`src/rtl/uart_sched_pkg.sv`:
```
// Shared types for the UART TX scheduler: FSM state encoding and length-width helper.
package uart_sched_pkg;

   typedef enum logic [2:0] {
      StIdle,
      StArb,
      StIssue,
      StWaitHi,
      StWaitLo
   } sched_state_e;

   // Width able to hold a byte count from 0 up to and including bytes_max.
   function automatic int unsigned len_width(input int unsigned bytes_max);
      return $clog2(bytes_max + 1);
   endfunction

endpackage

```
`src/rtl/rr_arbiter.sv`:
```
// Combinational round-robin arbiter: first requester strictly after `last`, wrapping cyclically.
module rr_arbiter #(
   parameter int unsigned NUM_REQ = 2,
   localparam int unsigned IDX_W = $clog2(NUM_REQ)
) (
   input  logic [NUM_REQ-1:0] req,
   input  logic [IDX_W-1:0]   last,
   output logic [NUM_REQ-1:0] gnt,
   output logic [IDX_W-1:0]   gnt_idx,
   output logic               gnt_any
);

   int unsigned cand;

   always_comb begin
      gnt     = '0;
      gnt_idx = '0;
      gnt_any = 1'b0;
      cand    = 0;
      // i == NUM_REQ wraps back to `last` itself, so a lone requester can win again.
      for (int unsigned i = 1; i <= NUM_REQ; i++) begin
         cand = (32'(last) + i) % NUM_REQ;
         if (!gnt_any && req[IDX_W'(cand)]) begin
            gnt_any               = 1'b1;
            gnt[IDX_W'(cand)]     = 1'b1;
            gnt_idx               = IDX_W'(cand);
         end
      end
   end

endmodule

```
`src/rtl/uart_tx_scheduler.sv`:
```
// Shares one UART transmitter among NUM_REQ sources; round-robin accept, then streams the
// latched payload LSB byte first through the Data_valid/Busy handshake.
module uart_tx_scheduler
   import uart_sched_pkg::*;
#(
   parameter int unsigned NUM_REQ   = 2,
   parameter int unsigned BYTES_MAX = 2,
   parameter int unsigned BUSY_TMO  = 16,
   localparam int unsigned LEN_W    = len_width(BYTES_MAX)
) (
   input  logic                           CLK,
   input  logic                           Reset,
   input  logic [NUM_REQ-1:0]             Req_valid,
   input  logic [NUM_REQ*BYTES_MAX*8-1:0] Req_data,
   input  logic [NUM_REQ*LEN_W-1:0]       Req_len,
   output logic [NUM_REQ-1:0]             Req_ready,
   input  logic                           Tx_busy,
   output logic [7:0]                     Tx_data,
   output logic                           Tx_data_valid,
   output logic [NUM_REQ-1:0]             Grant,
   output logic                           Sched_busy
);

   localparam int unsigned IDX_W = $clog2(NUM_REQ);
   localparam int unsigned PAY_W = BYTES_MAX * 8;
   localparam int unsigned TMO_W = $clog2(BUSY_TMO + 1);

   sched_state_e         state_q;
   logic [IDX_W-1:0]     rr_q;
   logic [PAY_W-1:0]     payload_q;
   logic [LEN_W-1:0]     len_q;
   logic [LEN_W-1:0]     idx_q;
   logic [TMO_W-1:0]     tmo_q;
   logic [7:0]           tx_data_q;
   logic                 tx_valid_q;
   logic [NUM_REQ-1:0]   grant_q;
   logic                 busy_q;

   logic [NUM_REQ-1:0]   arb_gnt;
   logic [IDX_W-1:0]     arb_idx;
   logic                 arb_any;
   logic [PAY_W-1:0]     arb_payload;
   logic [LEN_W-1:0]     arb_len;
   logic [LEN_W-1:0]     arb_len_clamped;
   logic [7:0]           cur_byte;

   rr_arbiter #(
      .NUM_REQ (NUM_REQ)
   ) u_rr_arbiter (
      .req     (Req_valid),
      .last    (rr_q),
      .gnt     (arb_gnt),
      .gnt_idx (arb_idx),
      .gnt_any (arb_any)
   );

   always_comb begin
      arb_payload = '0;
      arb_len     = '0;
      for (int unsigned i = 0; i < NUM_REQ; i++) begin
         if (arb_idx == IDX_W'(i)) begin
            arb_payload = Req_data[i*PAY_W +: PAY_W];
            arb_len     = Req_len[i*LEN_W +: LEN_W];
         end
      end
      arb_len_clamped = (arb_len > LEN_W'(BYTES_MAX)) ? LEN_W'(BYTES_MAX) : arb_len;
   end

   always_comb begin
      cur_byte = '0;
      for (int unsigned b = 0; b < BYTES_MAX; b++) begin
         if (idx_q == LEN_W'(b)) begin
            cur_byte = payload_q[b*8 +: 8];
         end
      end
   end

   always_ff @(posedge CLK) begin
      if (Reset) begin
         state_q    <= StIdle;
         rr_q       <= IDX_W'(NUM_REQ - 1);
         payload_q  <= '0;
         len_q      <= '0;
         idx_q      <= '0;
         tmo_q      <= '0;
         tx_data_q  <= '0;
         tx_valid_q <= 1'b0;
         grant_q    <= '0;
         busy_q     <= 1'b0;
      end else begin
         tx_valid_q <= 1'b0;
         case (state_q)
            StIdle: begin
               if (|Req_valid) state_q <= StArb;
            end
            StArb: begin
               if (arb_any) begin
                  rr_q      <= arb_idx;
                  payload_q <= arb_payload;
                  len_q     <= arb_len_clamped;
                  idx_q     <= '0;
                  // A zero-length message is accepted and retired without touching the UART.
                  if (arb_len_clamped == '0) begin
                     state_q <= StIdle;
                  end else begin
                     grant_q <= arb_gnt;
                     busy_q  <= 1'b1;
                     state_q <= StIssue;
                  end
               end else begin
                  state_q <= StIdle;
               end
            end
            StIssue: begin
               if (!Tx_busy) begin
                  tx_valid_q <= 1'b1;
                  tx_data_q  <= cur_byte;
                  tmo_q      <= '0;
                  state_q    <= StWaitHi;
               end
            end
            StWaitHi: begin
               if (Tx_busy) begin
                  state_q <= StWaitLo;
               end else if (tmo_q == TMO_W'(BUSY_TMO - 1)) begin
                  state_q <= StIssue;
               end else begin
                  tmo_q <= tmo_q + TMO_W'(1);
               end
            end
            StWaitLo: begin
               if (!Tx_busy) begin
                  if (idx_q + LEN_W'(1) == len_q) begin
                     grant_q <= '0;
                     busy_q  <= 1'b0;
                     state_q <= StIdle;
                  end else begin
                     idx_q   <= idx_q + LEN_W'(1);
                     state_q <= StIssue;
                  end
               end
            end
            default: state_q <= StIdle;
         endcase
      end
   end

   assign Req_ready     = (state_q == StArb) ? arb_gnt : '0;
   assign Tx_data       = tx_data_q;
   assign Tx_data_valid = tx_valid_q;
   assign Grant         = grant_q;
   assign Sched_busy    = busy_q;

endmodule
```
`config.mk`:
```
export PLATFORM = asap7
export DESIGN_NAME = uart_tx_scheduler
export DESIGN_NICKNAME = d
export VERILOG_FILES = /design/src/rtl/uart_sched_pkg.sv /design/src/rtl/rr_arbiter.sv /design/src/rtl/uart_tx_scheduler.sv
export SDC_FILE = /design/constraint.sdc
export NUM_CORES = 1
export LEC_CHECK = 0
export BUFFER_PORTS_ARGS = -buffer_cell BUFx2_ASAP7_75t_R
export CAP_MARGIN = 15
export CORE_MARGIN = 0.5
export CORE_UTILIZATION = 41
export CORNER = BC
export CTS_BUF_LIST = BUFx8_ASAP7_75t_R
export DETAILED_ROUTE_END_ITERATION = 7
export MAX_ROUTING_LAYER = M5
export PLACE_DENSITY_LB_ADDON = 0.08
export SYNTH_ARGS = -nofsm -noshare
export SYNTH_HDL_FRONTEND = slang
export SYNTH_SLANG_ARGS = --single-unit
```
`constraint.sdc`:
```
# times in ps, capacitances in fF
create_clock -name CLK -period 270 [get_ports CLK]
set_clock_uncertainty 20 [all_clocks]
set_input_delay 27 -clock CLK [delete_from_list [all_inputs] [get_ports CLK]]
set_output_delay 27 -clock CLK [all_outputs]
set_load 1 [all_outputs]
```
==> results.md, run 1 <==
- Status: completed
- Ranking of synthesized cells by area: DFFHQNx1, OA211x2, AND2x2, AO21x1, NAND2x1
- Hold Path Class: in -> reg
- Vias in the first global route: 2391
- Max cap viols: 0
- Synthesized netlist cell count: 281
- Final antenna-violating net count: 0
- CP endpoint kind: output port
- Number of synthesized register bits: 41
- Clock-pin slew on the worst setup and hold paths: 12 ps
- Reg2reg path depth: 6
- Seq/Total Area, Yosys: 0.3559
- Avg WL per Cell: 1.564 um
- Final-report setup violation count: 0
- # rows: 33
- Overall die area: 101.0 sq um
- CP bufs+invs: 2
- Most common cell after layout, fill and taps aside: BUFx2
- Starting DRT DRC Count: 60
- Placer Congestion: 0.5547
- Ratio of cells with drive above 1 in the final layout: 0.4595
- Unrepaired setup endpoints after global routing: false
- Final Hold Vio Count: 0
- Inserted Clock Buffers: 5
- DR WL M3: 266 um
- Min Tclk post-route: 238.6 ps
- Fin nets: 373
- First drt pass iteration count: 3
- Vias per Instance: 6.248
- Largest net degree at the start of global routing: 32
- Min-Delay Path Depth: 3
- DRC: 0
- Most frequent cells in the layout: BUFx2, DFFHQNx1, OA211x2
- Largest area contributor in the netlist: DFFHQNx1
- Final TNS setup: 0 ps
- Worst-skew pair later-pin latency: 37 ps
- CP Cell Sequence: INVx1, AND3x1, OA211x2, BUFx2
- Pwr Total: 676.3 uW
- Yosys Warn Count: 1
- Routed wire length: 624 um
- Clk root buf: BUFx8
- Cell area after synthesis: 33.59 sq um
- # diodes: 0
- CTS H-tree lvls: 2
- Post-route clock period utilization: 0.8838
- WP data arrival: 192 ps
- Core area: 79.87 sq um
- Critical path type: reg -> out
- Slew Limit Fails: 0
- Post-CTS sizing: 0
- Die X: 10.05 um
- Gr ovfl total: 0
- Dpl hpwl: 455.3 um
- IO Pins: 55
- Worst slew pin tran: 56.27 ps
- Clock sinks: 41
- Maximum clock insertion buffer count: 2
- Routed vias: 2493
- CP Depth: 4
- Port Buffers: 54
- Leakage: 25.78 nW
- Max Freq: 4191 MHz
- Crit path max-delay family: flip-flops
- Area delta synth->final: 18.84%
- Post-Syn Nets: 322
- GRT Util Overall: 0.1038
- CP max stage delay: 53 ps
- Wire length on M4: 40 um
- VDD IR-drop max: 3.687 mV
- CTS tree: done
- Number of library cell types mapped by synthesis: 26
- CP Max Fanout: 7
- Crit-path slowest cell: DFFHQNx1
- Die H: 10.05 um
- Global-route wire length before repair: 1028 um
- Pwr dens: 16940 mW/mm^2
- Slew HR: 0.8241
- Postcts setup bufs: 0
- WL M2: 298 um
- Top cell type's share of synthesized area: 0.3559
- Startpoint types: flip-flop
- Mapped Avg Cell Area: 0.1195 sq um
- Initial core utilization: 0.4206
- CP Data Required Time: 223 ps
per-stage QoR:
stage	setup slack (ps)	utilization	cell area, sq um	hold WS (ps)	std cells
2_1_floorplan	52.21	-	33.59	15.57	281
3_3_place_gp	46.35	0.4854	38.77	17.07	390
3_5_place_dp	45.03	0.4854	38.77	17.23	390
4_1_cts	32.93	0.4998	39.92	0.6771	399
5_1_grt	26.88	0.4998	39.92	1.936	399
6_report	31.37	0.4998	39.92	1.228	399
power by group:
group / switching (mW) / internal (mW)
logic: 0.0987 / 0.108
registers: 0.0193 / 0.277
clock network: 0.0834 / 0.0889
path summary, 6_finish.rpt:
kind,end,start,slack (ps)
hold reg to reg,tmo_q[4],tmo_q[4],18
setup reg to reg,Grant[1],state_q[0],46
setup / recovery,Req_ready[0],state_q[0],31
hold / removal,idx_q[1],Reset,1
state kept, by name (all words and copies together), names as in the netlist:
register / flops
Grant: 2
rr_q: 1
Sched_busy: 1
Tx_data_valid: 1
len_q: 2
Tx_data: 8
payload_q: 16
idx_q: 2
tmo_q: 5
state_q: 3
synth_stat cells (all sizes together):
| library cell | n |
|---|---|
| AOI211 | 4 |
| AND3 | 6 |
| NOR2 | 6 |
| OA21 | 4 |
| XOR2 | 2 |
| OAI21 | 5 |
| OA211 | 40 |
| OR3 | 18 |
| DFFHQN | 41 |
| AOI21 | 6 |
| BUF | 20 |
| OR5 | 1 |
| INV | 35 |
| AO21 | 29 |
| AND5 | 1 |
| AND2 | 29 |
| AO221 | 1 |
| NAND2 | 27 |
| AND4 | 2 |
| OR4 | 4 |
cell families after synthesis:
kind of cell | after synthesis | share of synthesized area
xor+xnor | 2 | 0.009549
compound gates | 89 | 0.2899
flops | 41 | 0.3559
simple gates | 94 | 0.2509
buf+inv | 55 | 0.09375
what timing repair did:
item / 4_1_cts / 5_1_grt
setup endpoints to repair: 0 / 0
hold buffers: 1 / 0
endpoints found under the hold margin: 6 / 0
area by class of cell:
| type | count | area, sq um |
|---|---|---|
| Fill cell | 470 | 39.95 |
| Clock buffer | 5 | 0.8748 |
| Timing Repair Buffer | 64 | 4.855 |
| Multi-Input combinational cell | 185 | 18.49 |
| Sequential cell | 41 | 11.96 |
| Clock inverter | 3 | 0.2041 |
| Inverter | 35 | 1.618 |
| Tap cell | 66 | 1.925 |
tightest hold or removal path, cell delays in order:
cell and delay [ps]:
BUFx2 10, BUFx2 23, AOI21x1 8
per-layer routing:
metal / up-vias / share of wire / track usage
M3: 128 / 0.43 / 0.1381
M2: 1272 / 0.48 / 0.2075
M5: 0 / 0.030 / 0.02335
M6: 0 / 0 / -
M1: 1066 / - / -
M7: - / 0 / -
M4: 27 / 0.064 / 0.02414
No activity file was read; power rests on OpenSTA's default activity.
==> run 2, diff against run 1 <==
==> constraint.sdc (replaced) <==
# times in ps, capacitances in fF
create_clock -name CLK -period 240 [get_ports CLK]
set_clock_uncertainty 20 [all_clocks]
set_input_delay 24 -clock CLK [delete_from_list [all_inputs] [get_ports CLK]]
set_output_delay 24 -clock CLK [all_outputs]
set_load 1 [all_outputs]
==> results.md, run 2 (synthesized netlist as in run 1, its figures left out) <==
- Global-route wire length before repair: 1049 um (+2.0%)
- First drt pass iteration count: 4 (+1)
- Slew HR: 0.8324 (+0.008295)
- DR WL M3: 271 um (+1.9%)
- Unrepaired setup endpoints after global routing: false
- CP Max Fanout: 7 (unchanged)
- Fin nets: 382 (+2.4%)
- Post-route clock period utilization: 0.9510
- CP Data Required Time: 196 ps (-27 ps)
- GRT Util Overall: 0.1059 (+0.002107)
- Placer Congestion: 0.5576 (+0.52%)
- IO Pins: 55 (unchanged)
- Critical path type: reg -> out
- Final TNS setup: 0 ps (unchanged)
- Wire length on M4: 44 um (+10%)
- Gr ovfl total: 0 (unchanged)
- # rows: 33 (unchanged)
- Max Freq: 4381 MHz
- Most common cell after layout, fill and taps aside: BUFx2
- Overall die area: 101.0 sq um (unchanged)
- CP endpoint kind: output port
- Largest net degree at the start of global routing: 27 (-16%)
- Area delta synth->final: 20.88%
- Core area: 79.87 sq um (unchanged)
- Min Tclk post-route: 228.2 ps
- # diodes: 0 (unchanged)
- Most frequent cells in the layout: BUFx2, DFFHQNx1, OA211x2
- Max cap viols: 0 (unchanged)
- Crit-path slowest cell: DFFHQNx1
- Initial core utilization: 0.4206 (unchanged)
- Final-report setup violation count: 0 (unchanged)
- WP data arrival: 184 ps (-7 ps)
- Inserted Clock Buffers: 5 (unchanged)
- Final antenna-violating net count: 0 (unchanged)
- Routed wire length: 632 um (+1.3%)
- Port Buffers: 54 (unchanged)
- Status: completed
- Dpl hpwl: 468.8 um (+3.0%)
- Max reg flops: 16 (unchanged)
- CTS tree: done
- WL M2: 301 um (+1.0%)
- Slew Limit Fails: 0 (unchanged)
- CTS H-tree lvls: 2 (unchanged)
- Ratio of cells with drive above 1 in the final layout: 0.4737 (+0.01422)
- WHS: 0.1226 ps (-1.105 ps)
- Post-layout util: 0.5084 (+0.008580)
- DRC: 0 (unchanged)
- Hold Path Class: in -> reg
- Routed vias: 2585 (+3.7%)
- Leakage: 26.31 nW (+2.1%)
- Vias in the first global route: 2351 (-1.7%)
- Starting DRT DRC Count: 84 (+40%)
- VDD IR-drop max: 3.819 mV (+3.6%)
- Die H: 10.05 um (unchanged)
- Post-CTS sizing: 0 (unchanged)
- Clk root buf: BUFx8
- Die X: 10.05 um (unchanged)
- Avg WL per Cell: 1.549 um (-0.95%)
- Min-Delay Path Depth: 3 (unchanged)
- Final Hold Vio Count: 0 (unchanged)
- Maximum clock insertion buffer count: 2 (unchanged)
- Clock-pin slew on the worst setup and hold paths: 13 ps (about the same)
- Worst-skew pair later-pin latency: 37 ps (about the same)
- Startpoint types: flip-flop
- Top reg by flops: payload_q
- Vias per Instance: 6.336 (+1.4%)
- Pwr dens: 18880 mW/mm^2 (+11%)
- Reg2reg path depth: 6 (unchanged)
- CP max stage delay: 48 ps (-5 ps)
- Clock sinks: 41 (unchanged)
- Postcts setup bufs: 0 (unchanged)
- CP Cell Sequence: INVx1, AND3x1, OA211x2, BUFx2
- Worst slew pin tran: 53.62 ps (-2.654 ps)
[run 2: changes by cell type in the layout (fill, tap and decap cells not counted), sizes merged]
| cell | previous run | this run |
|---|---|---|
| BUF | 69 | 78 |
[run 2: power by group]
part / total [mW] / switching [mW] / internal [mW]
Sequential: 0.333 / 0.0203 / 0.312
Clock: 0.194 / 0.0938 / 0.100
Combinational: 0.240 / 0.114 / 0.126
[run 2: path summary, 6_finish.rpt]
check,start,endpoint,slack [ps]
worst min register to register,tmo_q[4],tmo_q[4],17
worst min-delay path,Req_data[6],payload_q[6],0.1
worst max register to register,state_q[2],tmo_q[2],25
worst max-delay path,state_q[0],Req_ready[0],12
[run 2: stage by stage]
step,instances,area [sq um],worst slack [ps],total power [mW]
6_report,408,40.61,11.76,0.7665
5_1_grt,408,40.61,6.312,0.7918
3_5_place_dp,392,38.94,20.91,0.5787
2_1_floorplan,281,33.59,22.21,0.5331
4_1_cts,407,40.53,12.97,0.7697
3_3_place_gp,392,38.94,22.70,0.5782
[run 2: final cells by class]
cell class                 instances  area, sq um
clock buffer                       5       0.8748
clock inverter                     3       0.2041
fill                             437        39.26
inverter                          35        1.618
multi-input combinational        185        18.49
sequential                        41        11.96
tap                               66        1.925
timing repair buffer              73        5.540
[run 2: routing by layer]
layer | vias to the layer above | share of wire | GRT usage
M6 | 0 | 0 | -
M7 | - | 0 | -
M5 | 0 | 0.025 | 0.02081
M4 | 27 | 0.070 | 0.02332
M3 | 140 | 0.43 | 0.1334
M1 | 1084 | - | -
M2 | 1334 | 0.48 | 0.2247
[run 2: critical path, delay by kind of cell (launching register included)]
| family | cells | cell delay [ps] |
|---|---|---|
| compound gates | 1 | 23 |
| flops | 1 | 48 |
| simple gates | 1 | 33 |
| buf+inv | 2 | 42 |
[run 2: repair_timing]
action	CTS	global route
endpoints found under the setup margin	0	0
hold buffers	7	1
hold endpoints to repair	11	1
